The PDK used here is IHP SG13G2 with a modified .lib file: the timing, capacitance and power values were changed, while the .lef, .gds and wire RC files are unchanged. All results below are for the modified .lib, and differ from what the original PDK gives.

**src/rtl/axi_lite_master.sv**
```systemverilog
// Single-outstanding AXI4-Lite master: one command in, one AXI transaction, one response out.
// Optional watchdog is compiled in when AXIML_TIMEOUT_EN is defined.
module axi_lite_master #(
   parameter int ADDR_WIDTH     = 32,
   parameter int TIMEOUT_CYCLES = 1024
) (
   input  logic                  i_axi_clk,
   input  logic                  i_axi_rst,
   input  logic                  i_cmd_valid,
   output logic                  o_cmd_ready,
   input  logic                  i_cmd_wr,
   input  logic [ADDR_WIDTH-1:0] i_cmd_addr,
   input  logic [31:0]           i_cmd_data,
   input  logic [3:0]            i_cmd_strb,
   output logic                  o_rsp_valid,
   input  logic                  i_rsp_ready,
   output logic [31:0]           o_rsp_data,
   output logic [1:0]            o_rsp_resp,
   output logic                  o_awvalid,
   output logic [ADDR_WIDTH-1:0] o_awaddr,
   input  logic                  i_awready,
   output logic                  o_wvalid,
   input  logic                  i_wready,
   output logic [31:0]           o_wdata,
   output logic [3:0]            o_wstrb,
   input  logic                  i_bvalid,
   output logic                  o_bready,
   input  logic [1:0]            i_bresp,
   output logic                  o_arvalid,
   input  logic                  i_arready,
   output logic [ADDR_WIDTH-1:0] o_araddr,
   input  logic                  i_rvalid,
   output logic                  o_rready,
   input  logic [1:0]            i_rresp,
   input  logic [31:0]           i_rdata,
   output logic                  o_timeout
);

   typedef enum logic [2:0] {
      S_IDLE,
      S_WR_REQ,
      S_WR_RESP,
      S_RD_ADDR,
      S_RD_DATA,
      S_RSP
   } state_t;

   if (TIMEOUT_CYCLES < 2) begin : g_bad_timeout
      $error("TIMEOUT_CYCLES must be at least 2");
   end

   state_t                state_q, state_d;
   logic [ADDR_WIDTH-1:0] addr_q, addr_d;
   logic [31:0]           wdata_q, wdata_d;
   logic [3:0]            strb_q, strb_d;
   logic                  awvalid_q, awvalid_d;
   logic                  wvalid_q, wvalid_d;
   logic                  arvalid_q, arvalid_d;
   logic                  bready_q, bready_d;
   logic                  rready_q, rready_d;
   logic [31:0]           rsp_data_q, rsp_data_d;
   logic [1:0]            rsp_resp_q, rsp_resp_d;

   logic aw_hs, w_hs, b_hs, ar_hs, r_hs;

   assign aw_hs = awvalid_q & i_awready;
   assign w_hs  = wvalid_q & i_wready;
   assign b_hs  = bready_q & i_bvalid;
   assign ar_hs = arvalid_q & i_arready;
   assign r_hs  = rready_q & i_rvalid;

`ifdef AXIML_TIMEOUT_EN
   localparam int               CNT_W    = $clog2(TIMEOUT_CYCLES) + 1;
   localparam logic [CNT_W-1:0] CNT_LAST = CNT_W'(TIMEOUT_CYCLES - 1);
   localparam logic [CNT_W-1:0] CNT_MAX  = CNT_W'(TIMEOUT_CYCLES);

   logic [CNT_W-1:0] cnt_q, cnt_d;
   logic             timeout_q, timeout_d;
   logic             busy, any_hs, expire;

   // Counter is zero in IDLE/RSP, so it starts from 0 on entry to WR_REQ/RD_ADDR.
   // A handshake in the expiry cycle defers expiry; >= keeps it armed afterwards.
   always_comb begin
      busy      = (state_q != S_IDLE) && (state_q != S_RSP);
      any_hs    = aw_hs | w_hs | b_hs | ar_hs | r_hs;
      expire    = busy && (cnt_q >= CNT_LAST) && !any_hs;
      cnt_d     = '0;
      if (busy) begin
         cnt_d = (cnt_q == CNT_MAX) ? cnt_q : cnt_q + 1'b1;
      end
      timeout_d = expire;
   end

   always_ff @(posedge i_axi_clk) begin
      if (i_axi_rst) begin
         cnt_q     <= '0;
         timeout_q <= 1'b0;
      end else begin
         cnt_q     <= cnt_d;
         timeout_q <= timeout_d;
      end
   end

   assign o_timeout = timeout_q;
`else
   assign o_timeout = 1'b0;
`endif

   always_comb begin
      state_d    = state_q;
      addr_d     = addr_q;
      wdata_d    = wdata_q;
      strb_d     = strb_q;
      awvalid_d  = awvalid_q;
      wvalid_d   = wvalid_q;
      arvalid_d  = arvalid_q;
      bready_d   = bready_q;
      rready_d   = rready_q;
      rsp_data_d = rsp_data_q;
      rsp_resp_d = rsp_resp_q;

      case (state_q)
         S_IDLE: begin
            if (i_cmd_valid) begin
               addr_d  = i_cmd_addr;
               wdata_d = i_cmd_data;
               strb_d  = i_cmd_strb;
               if (i_cmd_wr) begin
                  state_d   = S_WR_REQ;
                  awvalid_d = 1'b1;
                  wvalid_d  = 1'b1;
               end else begin
                  state_d   = S_RD_ADDR;
                  arvalid_d = 1'b1;
               end
            end
         end
         S_WR_REQ: begin
            // AW and W retire independently; leave once neither is still pending.
            if (aw_hs) awvalid_d = 1'b0;
            if (w_hs)  wvalid_d  = 1'b0;
            if ((aw_hs || !awvalid_q) && (w_hs || !wvalid_q)) begin
               state_d  = S_WR_RESP;
               bready_d = 1'b1;
            end
         end
         S_WR_RESP: begin
            if (b_hs) begin
               rsp_resp_d = i_bresp;
               rsp_data_d = 32'h0;
               bready_d   = 1'b0;
               state_d    = S_RSP;
            end
         end
         S_RD_ADDR: begin
            if (ar_hs) begin
               arvalid_d = 1'b0;
               rready_d  = 1'b1;
               state_d   = S_RD_DATA;
            end
         end
         S_RD_DATA: begin
            if (r_hs) begin
               rsp_resp_d = i_rresp;
               rsp_data_d = i_rdata;
               rready_d   = 1'b0;
               state_d    = S_RSP;
            end
         end
         S_RSP: begin
            if (i_rsp_ready) state_d = S_IDLE;
         end
         default: state_d = S_IDLE;
      endcase

`ifdef AXIML_TIMEOUT_EN
      if (expire) begin
         awvalid_d  = 1'b0;
         wvalid_d   = 1'b0;
         arvalid_d  = 1'b0;
         bready_d   = 1'b0;
         rready_d   = 1'b0;
         rsp_resp_d = 2'b11;
         rsp_data_d = 32'hDEADDEAD;
         state_d    = S_RSP;
      end
`endif
   end

   always_ff @(posedge i_axi_clk) begin
      if (i_axi_rst) begin
         state_q    <= S_IDLE;
         addr_q     <= '0;
         wdata_q    <= '0;
         strb_q     <= '0;
         awvalid_q  <= 1'b0;
         wvalid_q   <= 1'b0;
         arvalid_q  <= 1'b0;
         bready_q   <= 1'b0;
         rready_q   <= 1'b0;
         rsp_data_q <= '0;
         rsp_resp_q <= '0;
      end else begin
         state_q    <= state_d;
         addr_q     <= addr_d;
         wdata_q    <= wdata_d;
         strb_q     <= strb_d;
         awvalid_q  <= awvalid_d;
         wvalid_q   <= wvalid_d;
         arvalid_q  <= arvalid_d;
         bready_q   <= bready_d;
         rready_q   <= rready_d;
         rsp_data_q <= rsp_data_d;
         rsp_resp_q <= rsp_resp_d;
      end
   end

   assign o_cmd_ready = (state_q == S_IDLE);
   assign o_rsp_valid = (state_q == S_RSP);
   assign o_rsp_data  = rsp_data_q;
   assign o_rsp_resp  = rsp_resp_q;
   assign o_awvalid   = awvalid_q;
   assign o_awaddr    = addr_q;
   assign o_wvalid    = wvalid_q;
   assign o_wdata     = wdata_q;
   assign o_wstrb     = strb_q;
   assign o_bready    = bready_q;
   assign o_arvalid   = arvalid_q;
   assign o_araddr    = addr_q;
   assign o_rready    = rready_q;

endmodule

```
**config.mk**
```make
export PLATFORM = ihp-sg13g2
export DESIGN_NAME = axi_lite_master
export DESIGN_NICKNAME = d
export VERILOG_FILES = /design/src/rtl/axi_lite_master.sv
export SDC_FILE = /design/constraint.sdc
export NUM_CORES = 1
export LEC_CHECK = 0
export ABC_AREA = 1
export BUFFER_PORTS_ARGS = -buffer_cell sg13g2_buf_2
export CORE_ASPECT_RATIO = 0.9
export CORE_UTILIZATION = 40
export CTS_CLUSTER_DIAMETER = 200
export DETAILED_ROUTE_END_ITERATION = 7
export LIB_FILES = /design/modified/sg13g2_stdcell_typ_1p20V_25C.lib
export MAX_ROUTING_LAYER = Metal4
export PLACE_DENSITY = 0.7
export RECOVER_POWER = 100
export SLEW_MARGIN = 20
export SYNTH_ARGS = -nofsm -noshare
export SYNTH_HDL_FRONTEND = slang
export SYNTH_SLANG_ARGS = --single-unit
```
**constraint.sdc**
```tcl
create_clock -name i_axi_clk -period 2 [get_ports i_axi_clk]
set_input_delay 0.3 -clock i_axi_clk [delete_from_list [all_inputs] [get_ports i_axi_clk]]
set_output_delay 0.3 -clock i_axi_clk [all_outputs]
set_load 0.01 [all_outputs]
```
**ihp-sg13g2_excerpts/config.mk**
```make
# Some lines of ihp-sg13g2/config.mk
# The design's config.mk overrides what is set with ?=.
export DONT_USE_CELLS += \
sg13g2_lgcp_1 \
sg13g2_sighold \
sg13g2_slgcp_1 \
sg13g2_dfrbp_2
export IO_PLACER_V ?= Metal2
export IO_PLACER_H ?= Metal3
export CORE_MARGIN ?= 17.5
export PLACE_DENSITY ?= 0.65
export MIN_ROUTING_LAYER    ?= Metal2
export MAX_ROUTING_LAYER    ?= Metal5
```
**ihp-sg13g2_excerpts/tech.lef**
```lef
# Some lines of ihp-sg13g2/lef/sg13g2_tech.lef
LAYER Metal1
  TYPE ROUTING ;
  DIRECTION HORIZONTAL ;
  PITCH 0.42 ;
  WIDTH 0.16 ;
END Metal1
LAYER Metal2
  TYPE ROUTING ;
  DIRECTION VERTICAL ;
  PITCH 0.48 ;
  WIDTH 0.20 ;
END Metal2
LAYER Metal3
  TYPE ROUTING ;
  DIRECTION HORIZONTAL ;
  PITCH 0.42 ;
  WIDTH 0.20 ;
END Metal3
LAYER Metal4
  TYPE ROUTING ;
  DIRECTION VERTICAL ;
  PITCH 0.48 ;
  WIDTH 0.20 ;
END Metal4
LAYER Metal5
  TYPE ROUTING ;
  DIRECTION HORIZONTAL ;
  PITCH 0.42 ;
  WIDTH 0.20 ;
END Metal5
# Some lines of ihp-sg13g2/lef/sg13g2_stdcell.lef
SITE CoreSite
  CLASS CORE ;
  SIZE 0.48 BY 3.78 ;
END CoreSite
```
**ihp-sg13g2_excerpts/setRC.tcl**
```tcl
# Some lines of ihp-sg13g2/setRC.tcl
# kohm/um and pF/um, for estimates until the routed wires are extracted.
set_layer_rc -layer Metal2 -resistance 2.53519E-03 -capacitance 1.69121E-04
set_layer_rc -layer Metal3 -resistance 1.54329E-03 -capacitance 1.82832E-04
set_layer_rc -layer Metal4 -resistance 6.31424E-04 -capacitance 1.66454E-04
set_layer_rc -layer Metal5 -resistance 6.84051E-04 -capacitance 8.57431E-05
set_wire_rc -signal -resistance 2.07259E-03 -capacitance 1.73072E-04
set_wire_rc -clock -resistance 2.48603E-03 -capacitance 1.44812E-04
```
**ihp-sg13g2_excerpts/modified/cells.lib**
```liberty
/* modified .lib: these are not the original PDK's values */
/* An excerpt, not the whole library; the values are the modified ones that the flow read. It holds,
   for a selection of cell families, the type with the most total area after synthesis of the first
   run. It also covers part of the worst setup path after synthesis of the first run. Some of that
   path's arcs have their delay table, with only the index points near the path's slews and loads.
   Of an arc's conditions, only those that set its delay on the path are kept. Further tables are
   examples, with their first few index points only. Everything else is left out. */
/* /design/modified/sg13g2_stdcell_typ_1p20V_25C.lib (modified) */
library (sg13g2_stdcell_typ_1p20V_25C) {
  delay_model : table_lookup;
  capacitive_load_unit (1,pf);
  leakage_power_unit : "1pW";
  time_unit : "1ns";
  voltage_unit : "1V";
  nom_voltage : 1.2;
  power_lut_template (POWER_7x7ds1) {
    variable_1 : input_transition_time;
    variable_2 : total_output_net_capacitance;
  }
  lu_table_template (TIMING_DELAY_7x7ds1) {
    variable_1 : input_net_transition;
    variable_2 : total_output_net_capacitance;
  }
  power_lut_template (passive_POWER_7x1ds1) {
    variable_1 : input_transition_time;
  }
  cell (sg13g2_a21oi_2) {
    area : 14.5152;
    cell_leakage_power : 233.525;
    pin (Y) {
      direction : "output";
      function : "!((A1*A2)+B1)";
      timing () {
        related_pin : "B1";
        timing_sense : negative_unate;
        timing_type : combinational;
        when : "(A1 * !A2)";
        cell_rise (TIMING_DELAY_7x7ds1) {
          index_1 ("0.0186, 0.0966");
          index_2 ("0.001, 0.0468, 0.078");
          values ( \
            "0.0615048, 0.271113, 0.40963", \
            "0.101063, 0.325024, 0.463898" \
          );
        }
      }
    }
    pin (A1) {
      direction : "input";
      capacitance : 0.00639434;
    }
    pin (A2) {
      direction : "input";
      capacitance : 0.00668831;
    }
    pin (B1) {
      direction : "input";
      capacitance : 0.00620412;
    }
  }
  cell (sg13g2_and2_1) {
    area : 9.072;
    cell_leakage_power : 247.698;
    pin (X) {
      direction : "output";
      function : "(A*B)";
      timing () {
        related_pin : "A";
        timing_sense : positive_unate;
        timing_type : combinational;
        cell_rise (TIMING_DELAY_7x7ds1) {
          index_1 ("0.0186, 0.0966, 0.174");
          index_2 ("0.001, 0.0234, 0.039");
          values ( \
            "0.0629826, 0.128328, 0.169846", \
            "0.0935628, 0.159833, 0.201278", \
            "0.11363, 0.180685, 0.222346" \
          );
        }
      }
    }
    pin (A) {
      direction : "input";
      capacitance : 0.00244086;
    }
    pin (B) {
      direction : "input";
      capacitance : 0.00243468;
    }
  }
  cell (sg13g2_buf_1) {
    area : 7.2576;
    cell_leakage_power : 145.618;
    pin (X) {
      direction : "output";
      function : "A";
      internal_power () {
        related_pin : "A";
        rise_power (POWER_7x7ds1) {
          index_1 ("0.0186, 0.0966");
          index_2 ("0.001, 0.0234");
          values ( \
            "0.0044001, 0.0047158", \
            "0.00419115, 0.00444991" \
          );
        }
      }
    }
    pin (A) {
      direction : "input";
      capacitance : 0.00224076;
    }
  }
  cell (sg13g2_buf_8) {
    area : 23.5872;
    pin (X) {
      direction : "output";
      function : "A";
      timing () {
        related_pin : "A";
        timing_sense : positive_unate;
        timing_type : combinational;
        cell_rise (TIMING_DELAY_7x7ds1) {
          index_1 ("0.3294, 0.6408");
          index_2 ("0.001, 0.1872, 0.312");
          values ( \
            "0.221535, 0.337373, 0.399684", \
            "0.292153, 0.421752, 0.483049" \
          );
        }
      }
    }
    pin (A) {
      direction : "input";
      capacitance : 0.00848012;
    }
  }
  cell (sg13g2_dfrbpq_1) {
    area : 48.9888;
    cell_leakage_power : 648.355;
    pin (Q) {
      direction : "output";
      function : "IQ";
      timing () {
        related_pin : "CLK";
        timing_sense : non_unate;
        timing_type : rising_edge;
        cell_rise (TIMING_DELAY_7x7ds1) {
          index_1 ("0.0186, 0.0966");
          index_2 ("0.001, 0.0234");
          values ( \
            "0.162564, 0.230418", \
            "0.201638, 0.27009" \
          );
        }
      }
    }
    pin (CLK) {
      direction : "input";
      capacitance : 0.00274198;
      internal_power () {
        rise_power (passive_POWER_7x1ds1) {
          index_1 ("0.0186, 0.0966");
          values ( \
            "0.00850604, 0.00820859" \
          );
        }
      }
    }
    pin (D) {
      direction : "input";
      capacitance : 0.00140542;
    }
    pin (RESET_B) {
      direction : "input";
      capacitance : 0.00503579;
    }
    ff (IQ,IQN) {
      clear : "RESET_B'";
      clocked_on : "CLK";
      next_state : "D";
    }
  }
  cell (sg13g2_inv_1) {
    area : 5.4432;
    cell_leakage_power : 123.486;
    pin (Y) {
      direction : "output";
      function : "!(A)";
    }
    pin (A) {
      direction : "input";
      capacitance : 0.00298215;
    }
  }
  cell (sg13g2_inv_8) {
    area : 18.144;
    pin (Y) {
      direction : "output";
      function : "!(A)";
      timing () {
        related_pin : "A";
        timing_sense : negative_unate;
        timing_type : combinational;
        cell_fall (TIMING_DELAY_7x7ds1) {
          index_1 ("0.0186, 0.0966");
          index_2 ("0.001, 0.1872, 0.312");
          values ( \
            "0.0205589, 0.0932856, 0.138218", \
            "0.0400994, 0.152073, 0.201136" \
          );
        }
      }
    }
    pin (A) {
      direction : "input";
      capacitance : 0.0233487;
    }
  }
  cell (sg13g2_nand2_1) {
    area : 7.2576;
    cell_leakage_power : 143.805;
    pin (Y) {
      direction : "output";
      function : "!(A*B)";
      timing () {
        related_pin : "A";
        timing_sense : negative_unate;
        timing_type : combinational;
        cell_rise (TIMING_DELAY_7x7ds1) {
          index_1 ("0.0186, 0.0966, 0.174");
          index_2 ("0.001, 0.0234, 0.039");
          values ( \
            "0.0358944, 0.137239, 0.205552", \
            "0.0690548, 0.204631, 0.27538", \
            "0.0856033, 0.258027, 0.337226" \
          );
        }
      }
    }
    pin (A) {
      direction : "input";
      capacitance : 0.00363627;
    }
    pin (B) {
      direction : "input";
      capacitance : 0.00375243;
    }
  }
  cell (sg13g2_nor2_1) {
    area : 7.2576;
    cell_leakage_power : 104.484;
    pin (Y) {
      direction : "output";
      function : "!(A+B)";
      timing () {
        related_pin : "B";
        timing_sense : negative_unate;
        timing_type : combinational;
        cell_fall (TIMING_DELAY_7x7ds1) {
          index_1 ("0.0186, 0.0966");
          index_2 ("0.001, 0.0234");
          values ( \
            "0.0217193, 0.0730032", \
            "0.0427645, 0.118583" \
          );
        }
      }
      internal_power () {
        related_pin : "B";
        rise_power (POWER_7x7ds1) {
          index_1 ("0.0186, 0.0966");
          index_2 ("0.001, 0.0234, 0.039");
          values ( \
            "0.00236173, 0.00280347, 0.00280612", \
            "0.00227354, 0.00253567, 0.00257322" \
          );
        }
      }
    }
    pin (A) {
      direction : "input";
      capacitance : 0.00428736;
    }
    pin (B) {
      direction : "input";
      capacitance : 0.00411587;
    }
  }
  cell (sg13g2_tiehi) {
    area : 7.2576;
    cell_leakage_power : 119.616;
    pin (L_HI) {
      direction : "output";
      function : "1";
    }
  }
}
```
The following results are with the modified .lib, not the original.
* After elaboration in Yosys (flattened, before gate mapping) *
Index checks and enable logic that the tools add are counted.

storage, ports and cells
  flip-flop bits (word level) = 110
  input bits = 114
  memories kept = 0
  RAM bits = 0
  logic and storage cells = 80
  memory bits (read-only) = 0
  bits in latches = 0

cells by class
  bitwise operators = 5
  equality and inequality tests = 15
  shift-type cells = 0
  mux-type cells = 30
  $add $sub $neg = 0
  multiply operators = 0
  magnitude comparators = 0
  divide/modulo/power cells = 0
  reductions and logical operators = 19

operators by type and width
  operator                                                                  number
  32-bit 2-to-1 mux                                                         2
  32-bit case mux with 2 select lines                                       1
  3-bit 2-to-1 mux                                                          6
  3-bit case mux with 6 select lines                                        1
  2-bit inequality test (second input constant)                             8
  4-bit AND reduction                                                       3
  1-bit 2-to-1 mux                                                          11
  1-bit case mux with 2 select lines                                        5
  2-bit nonzero test                                                        5
  3-bit AND reduction                                                       3
  3-bit by 2-bit equality test with 1-bit output (second input constant)    2
  3-bit equality test (second input constant)                               2
  2-bit 2-to-1 mux                                                          3
  6-bit AND reduction                                                       1
  1-bit bitwise AND                                                         5
  2-bit by 1-bit inequality test with 1-bit output (second input constant)  2
  2-bit case mux with 2 select lines                                        1
  3-bit by 1-bit equality test with 1-bit output (second input constant)    1
  3-bit zero test                                                           1
  1-bit zero test                                                           2
  1-bit logical OR                                                          2
  2-bit AND reduction                                                       1
  1-bit logical AND                                                         1

* Longest topological paths before layout *
Gate-level depths: netlist of the first run.

  depth in word-level cells = 5
  depth in mapped cells = 11
  depth with buffers taken out = 9

* Least setup slack after synthesis of the first run *
No wires, ideal clock.

  path type = reg2reg
  from = register state_q[2]
  to = register rsp_data_q[10] (netlist: o_rsp_data[10])
  stages on the path, launching flop included = 10
  data required time = 1865 ps
  setup time = 135 ps
  slack = 456 ps
  path buffers = 2
  arrival = 1408 ps
  cells stage by stage = dfrbpq_1 buf_16 inv_8 nor3_2 nor2_2 nor3_2 buf_8 nor2b_2 a21oi_2 nor2_1

between the ends
  cells in the longest elaborated chain, start to end = 3
  elaborated cells between the ends (all ways) = 7

RTL lines
  element                                                                                line  source
  start: declaration                                                                     52    state_t state_q, state_d;
  start signal: assignment                                                               204   state_q <= state_d;
  3-bit equality test or 3-bit by 2-bit equality test with 1-bit output (tied branches)  122   case (state_q)
  2-bit inequality test (no line) or 2-bit nonzero test (tied branches)                  -
  3-bit AND reduction (no line)                                                          -
  end signal: assignment                                                                 213   rsp_data_q <= rsp_data_d;
  end: declaration                                                                       61    logic [31:0] rsp_data_q, rsp_data_d;

Several ways; a longest one is shown, not always the timed one.
A chain may end at the register's enable or synchronous reset.

* Worst setup path in the final report of the first run *
  from = register state_q[1]
  to = register rsp_data_q[21] (netlist: o_rsp_data[21])

The elaborated chain is that of the path after synthesis.

* Cells and area after synthesis of the first run, for the excerpt's cell types *
cells by type
  cell type                      number  total area (um^2)
  dfrbpq_1                       110     5388.8
  nor2_1                         191     1386.2
  buf_1                          53      384.7
  a21oi_2                        26      377.4
  buf_8                          5       117.9
  and2_1                         7       63.5
  inv_1                          10      54.4
  nand2_1                        3       21.8
  inv_8                          1       18.1
  tiehi                          1       7.3
  types not in the excerpt (15)  160     1681.9
  total                          567     9502.0

* Cell delays on the worst setup path before layout of the first run *
No wires, ideal clock.

start of the path
  path type = reg2reg
  launch clock arrival = 0.0000 ns

arc by arc
  cell type  arc       transitions   input slew (ns)  fanout  load (pF)  arc delay (ns)  arrival at the output (ns)
  dfrbpq_1   CLK to Q  rise to rise  0.0000           1       0.0172     0.2021          0.2021
  buf_16     A to X    rise to rise  0.0824           7       0.0512     0.1394          0.3415
  inv_8      A to Y    rise to fall  0.0424           4       0.0195     0.0349          0.3764
  nor3_2     C to Y    fall to rise  0.0230           8       0.0334     0.1924          0.5688
  nor2_2     A to Y    rise to fall  0.2387           1       0.0082     0.0913          0.6601
  nor3_2     A to Y    fall to rise  0.0616           9       0.0512     0.3060          0.9661
  buf_8      A to X    rise to rise  0.3450           10      0.0822     0.2759          1.2420
  nor2b_2    A to Y    rise to fall  0.0933           1       0.0060     0.0470          1.2890
  a21oi_2    B1 to Y   fall to rise  0.0308           1       0.0042     0.0826          1.3716
  nor2_1     B to Y    rise to fall  0.0696           1       0.0014     0.0367          1.4083

end of the path
  arrival = 1.4083 ns
  data required time = 1.8646 ns
  slack = 0.4563 ns

The following results are with the modified .lib, not the original.
==> results.yml, run 1 <==
worst_setup_path:
  startpoint_type: "flip-flop"
  crit_fanout: 8
  r2r_end: "o_rsp_data[21]"
  r2r_start: "state_q[1]"
  worstPathArrival_ns: 2.14
  path_cells: "inv_4 > nor3_1 > nor2_2 > nor3_2 > buf_8 > buf_4 > nor2b_2 > a21oi_2 > nor2_1"
  cp-end-kind: "flip-flop"
  cp.required_ns: 2.33
  reg2reg_slack_ns: 0.19
  worstRegToRegCells: 9
  path_class: "reg2reg"
  path_buf_inv: 3
  slowest_stage: "dfrbpq_1"
  critPathTopFamily: "simple AND/OR/NAND/NOR gates"
  max_stage_delay_ns: 0.32
routing:
  final_antenna_net_count: 0
  drtIter0Drc: 146
  drc: 0
  vias: 4435
  finalWirelength_mm: 22.3
  avgRoutedWirePerCell_um: 23.7
  via_per_inst: 4.73
  drt_pass1_iterations: 4
floorplanning:
  pin_count: 256
  die_h_um: 181
  n_tap_cell: 0
  initial_utilization: 0.409
  core_um2: 23200
  dieArea_um2: 35800
  die_x_um: 197
  fp-row-count: 38
yosys:
  ys_types: 25
  synth_ff_type: "dfrbpq_1"
  synth_cells: 567
  synth.avg_cell_area_um2: 16.8
  synth_seq_cells: 110
  syn-cell-area_um2: 9500
  yosysSeqAreaShare: 0.567
  yosysWarnings: 1
clock_tree:
  clock_latency_ns: 0.45
  ctsHoldBuffers: 0
  cts_root_buffer: "buf_8"
  clock_path_buffers: 2
  cts_tree: "done"
  cts_buffers: 17
  cts_max_level: 4
  clkSlewWorstSetupHoldPaths_ns: 0.05
  cts-resized-gates: 0
  postCtsSetupBuffers: 0
  cts_sinks: 110
place:
  portBuffers: 254
  dp_slack_ns: 0.253
  dp_hpwl_mm: 18.8
  gp_congestion: 0.689
sta:
  whs_ns: 0.0705
  fmaxAchievable_mhz: 551
  hold_viol: 0
  maxSlewViolCount: 0
  setup_tns_ns: 0
  finClkSkew_ns: 0.00287
  worst_pin_slew_ns: 0.316
  fanout_violations: 1
  grt_setup_unrepaired: "false"
  worst_slack_ns: 0.186
  max_slew_margin: 0.874
  timing.final.crit_share: 0.907
  period_needed_ns: 1.81
  final-setup-viol-count: 0
layout:
  fin_nets: 1051
  area_growth_pct: 34.9
  multi_input_area_um2: 3230
  drive_gt1_frac: 0.203
  fillers: 1433
  ff_latch_area_um2: 5390
  diodes: 0
pwr:
  power_leakage_nw: 1310
  ir_worst_vdd_v: 0.0102
  powerDensity_nw_per_um2: 537
  power_mw: 6.89
global_routing:
  grt_pass1_wl_mm: 33.4
  antenna_found_initial: 0
  grt_use_total: 0.114
  grt_max_degree: 17
  grt-ovfl-total: 0
  first_global_vias: 4809
worst_hold_path:
  hp-class: "in2reg"
  min-delay-start: "i_cmd_addr[0]"
  hold_end: "o_araddr[0]"
  whs_path_depth: 3
job:
  maxCapViolations: 0
run_status:
  violations: "max-fanout violations"
  status: "complete, but fails checks"
-- where the power goes --
group          internal (mW)  total (mW)  switching (mW)
clock                  0.942        1.54           0.600
sequential              2.88        3.13           0.248
combinational          0.780        2.21            1.43
-- state kept, by name, indices dropped and copies added (netlist names), 2 cells and up --
| register | cells |
|---|---|
| o_araddr | 32 |
| o_rsp_data | 32 |
| o_rsp_resp | 2 |
| o_wdata | 32 |
| o_wstrb | 4 |
| state_q | 3 |
-- tightest hold or removal path, delay by kind of cell --
kind / cells / cell delay, ns
AND/OR/NAND/NOR: 2 / 0.11
buffers and inverters: 1 / 0.08
-- final cells by class --
type | instances | share of cell area
Timing Repair Buffer | 311 | 0.199
Inverter | 14 | 0.00665
Clock buffer | 17 | 0.0584
Multi-Input combinational cell | 372 | 0.252
Tie cell | 111 | 0.0628
Sequential cell | 110 | 0.420
Clock inverter | 2 | 0.000849
-- per-stage QoR --
step / cells / utilization / cell area (um^2)
after global routing: 937 / 0.552 / 12800
after CTS: 937 / 0.567 / 13200
final: 937 / 0.552 / 12800
after floorplan: 676 / - / 10300
after detailed placement: 918 / 0.535 / 12400
after global placement: 918 / 0.535 / 12400
-- layer usage --
layer | GRT usage | wire length, um | vias to the layer above
Metal3 | 0.139 | 10300 | 32
Metal5 | - | 0 | -
Metal1 | - | - | 2498
Metal4 | 0 | 144 | 0
Metal2 | 0.196 | 11800 | 1905
-- logic make-up (layout without fill, tap and decap cells) --
group / after synthesis / count (layout) / share of synthesized area
flops: 110 / 110 / 0.567
simple gates: 333 / 333 / 0.296
other cells: 2 / 111 / 0.00153
buf+inv: 83 / 344 / 0.0836
compound gates: 39 / 39 / 0.0521
-- cell usage after synthesis, types with 4 or more instances --
cell type	number	area share
nor2_1	191	0.15
dfrbpq_1	110	0.57
nor3_1	81	0.077
buf_1	53	0.040
a21oi_2	26	0.040
nor2b_2	26	0.035
nor2b_1	14	0.013
a21oi_1	13	0.012
inv_1	10	0.0057
and2_1	7	0.0067
buf_2	5	0.0048
buf_8	5	0.012
buf_4	4	0.0061
-- placed cells by master (no fill, tap or decap), drive strengths merged --
master    n
a21oi    39
tielo     1
nor3     83
inv      16
buf     328
nand2     4
and3      2
and4      3
nor2b    40
tiehi   110
and2      7
dfrbpq  110
nor2    194
-- worst max path at each step --
stage | cells after the start | from | to | slack [ns]
final | 9 | state_q[1] | o_rsp_data[21] | 0.19
after global routing | 9 | state_q[1] | o_rsp_data[29] | 0.05
after CTS | 9 | state_q[1] | o_rsp_data[3] | 0.23
after detailed placement | 8 | state_q[1] | o_rsp_data[31] | 0.25
after global placement | 8 | state_q[1] | o_rsp_data[0] | 0.27
after floorplan | 9 | state_q[2] | o_rsp_data[10] | 0.46
(Power assumes the default switching activity.)
==> inputs of run 2 (changes only) <==
--- a/config.mk
+++ b/config.mk
@@ -14,7 +14,6 @@
 export LIB_FILES = /design/modified/sg13g2_stdcell_typ_1p20V_25C.lib
 export MAX_ROUTING_LAYER = Metal4
 export PLACE_DENSITY = 0.7
-export RECOVER_POWER = 100
 export SLEW_MARGIN = 20
 export SYNTH_ARGS = -nofsm -noshare
 export SYNTH_HDL_FRONTEND = slang
The following results are with the modified .lib, not the original.
==> run 2 against run 1 <==
  * The run still ends with max-fanout violations unresolved
  * Critical path depth is the same
  * Clock skew is essentially flat
  * Largest power group unchanged
  * Final area grew 2.8%
  * Critical endpoint is now o_rsp_data[1]
  * Register-to-register slack gained 0.05 ns
  * Total power grew 2.7%
  * Non-clock buffer count is the same
  * Clock power is essentially flat
  * Count of clock-buffer cells in the layout is the same
  * First-iteration DRC count shrank 11%
  * Hold slack is essentially flat
  * Global-route usage is the same
  * Sequential power is essentially flat
==> results.yml, run 2 (same netlist as run 1, synthesis figures left out) <==
run_status:
  status: "complete, but fails checks"
  violations: "max-fanout violations"
clock_tree:
  ctsHoldBuffers: 0
  cts_tree: "done"
  cts_buffers: 17
  clock_path_buffers: 2
  cts_root_buffer: "buf_8"
  clock_latency_ns: 0.46
  cts_sinks: 110
  cts_max_level: 4
  postCtsSetupBuffers: 0
  clkSlewWorstSetupHoldPaths_ns: 0.05
  cts-resized-gates: 0
worst_setup_path:
  cp-end-kind: "flip-flop"
  max_stage_delay_ns: 0.32
  startpoint_type: "flip-flop"
  reg2reg_slack_ns: 0.23
  r2r_end: "o_rsp_data[1]"
  path_cells: "inv_4 > nor3_1 > nor2_2 > nor3_2 > buf_8 > buf_8 > nor2b_1 > a21oi_1 > nor2_1"
  crit_fanout: 8
  path_class: "reg2reg"
  crit_top_cell: "buf_8"
  worstRegToRegCells: 9
  cp.required_ns: 2.33
  worstPathArrival_ns: 2.10
  slowest_stage: "dfrbpq_1"
  r2r_start: "state_q[1]"
layout:
  layout.cells.non_filler: 937
  area_growth_pct: 38.7
  layout_common_cells: "260 x buf_2, 191 x nor2_1, 110 x dfrbpq_1, 110 x tiehi, 81 x nor3_1"
  final_common_cell: "buf_2"
  drive_gt1_frac: 0.368
  fin_nets: 1051
  diodes: 0
routing:
  final_antenna_net_count: 0
  drt_pass1_iterations: 4
  drc: 0
  drtIter0Drc: 130
  avgRoutedWirePerCell_um: 23.8
  via_per_inst: 4.71
  finalWirelength_mm: 22.3
  vias: 4415
global_routing:
  grt_max_degree: 17
  first_global_vias: 4809
  grt-ovfl-total: 0
  antenna_found_initial: 0
  grt_use_total: 0.114
  grt_pass1_wl_mm: 33.4
pwr:
  power_leakage_nw: 1310
  ir_worst_vdd_v: 0.0103
  powerDensity_nw_per_um2: 536
sta:
  grt_setup_unrepaired: "false"
  hold_viol: 0
  maxSlewViolCount: 0
  finClkSkew_ns: 0.00262
  setup_tns_ns: 0
  whs_ns: 0.0709
  period_needed_ns: 1.77
  final-setup-viol-count: 0
  worst_pin_slew_ns: 0.348
  fanout_violations: 1
  timing.final.crit_share: 0.883
  max_slew_margin: 0.861
  fmaxAchievable_mhz: 566
floorplanning:
  initial_utilization: 0.409
  core_um2: 23200
  dieArea_um2: 35800
  die_x_um: 197
  n_tap_cell: 0
  die_h_um: 181
  fp-row-count: 38
  pin_count: 256
place:
  dp_hpwl_mm: 18.8
  portBuffers: 254
  gp_congestion: 0.689
  dp_cells: 918
worst_hold_path:
  hp-class: "in2reg"
  min-delay-start: "i_cmd_addr[0]"
  whs_path_depth: 3
  hold_end: "o_araddr[0]"
job:
  maxCapViolations: 0
run 2: changes by cell type in the layout (fill, tap and decap cells not counted):
cell,change
buf_1,-141
buf_2,+140
a21oi_1,-13
a21oi_2,+13
buf_8,+2
buf_4,-1
inv_1,-1
inv_8,+1
run 2: layout make-up:
type	instances	area [um^2]
Multi-Input combinational cell	372	3300
Clock inverter	2	10.9
Sequential cell	110	5390
Timing Repair Buffer	311	2830
Fill cell	1333	10100
Inverter	14	98.0
Clock buffer	17	749
Tie cell	111	806
run 2: routing by layer:
metal	wire length [um]	GRT usage	up-vias	part of all wire
Metal1	-	-	2498	-
Metal2	11900	0.196	1884	0.53
Metal3	10300	0.139	33	0.46
Metal4	159	0	0	0.0071
Metal5	0	-	-	0
run 2: worst max-delay path: cells and delay by family (launching register included):
kind	cells	cell delay (ns)
buffers and inverters	3	0.49
AND/OR/NAND/NOR	5	0.72
AO/OA/AOI/OAI	1	0.11
flip-flops	1	0.32
run 2: worst max path at each step:
stage	startpoint	end	slack, ns
6_report	state_q[1]	o_rsp_data[1]	0.23
5_1_grt	state_q[1]	o_wdata[12]	0.08
4_1_cts	state_q[1]	o_rsp_data[3]	0.23
3_5_place_dp	state_q[1]	o_rsp_data[31]	0.25
3_3_place_gp	state_q[1]	o_rsp_data[0]	0.27
2_1_floorplan	state_q[2]	o_rsp_data[10]	0.46
run 2: stage by stage:
step	power (mW)	utilization	worst slack, ns	instance area (um^2)
floorplan	4.74	-	0.456	10300
global placement	5.54	0.535	0.269	12400
detailed placement	5.58	0.535	0.253	12400
CTS	7.15	0.567	0.233	13200
global route	7.49	0.567	0.0803	13200
finish	7.07	0.567	0.234	13200
run 2: where the power goes:
part / internal, mW / switching [mW] / total (mW)
Sequential: 2.88 / 0.264 / 3.15
Clock: 0.942 / 0.603 / 1.55
Combinational: 0.926 / 1.45 / 2.38
Total: 4.75 / 2.32 / 7.07
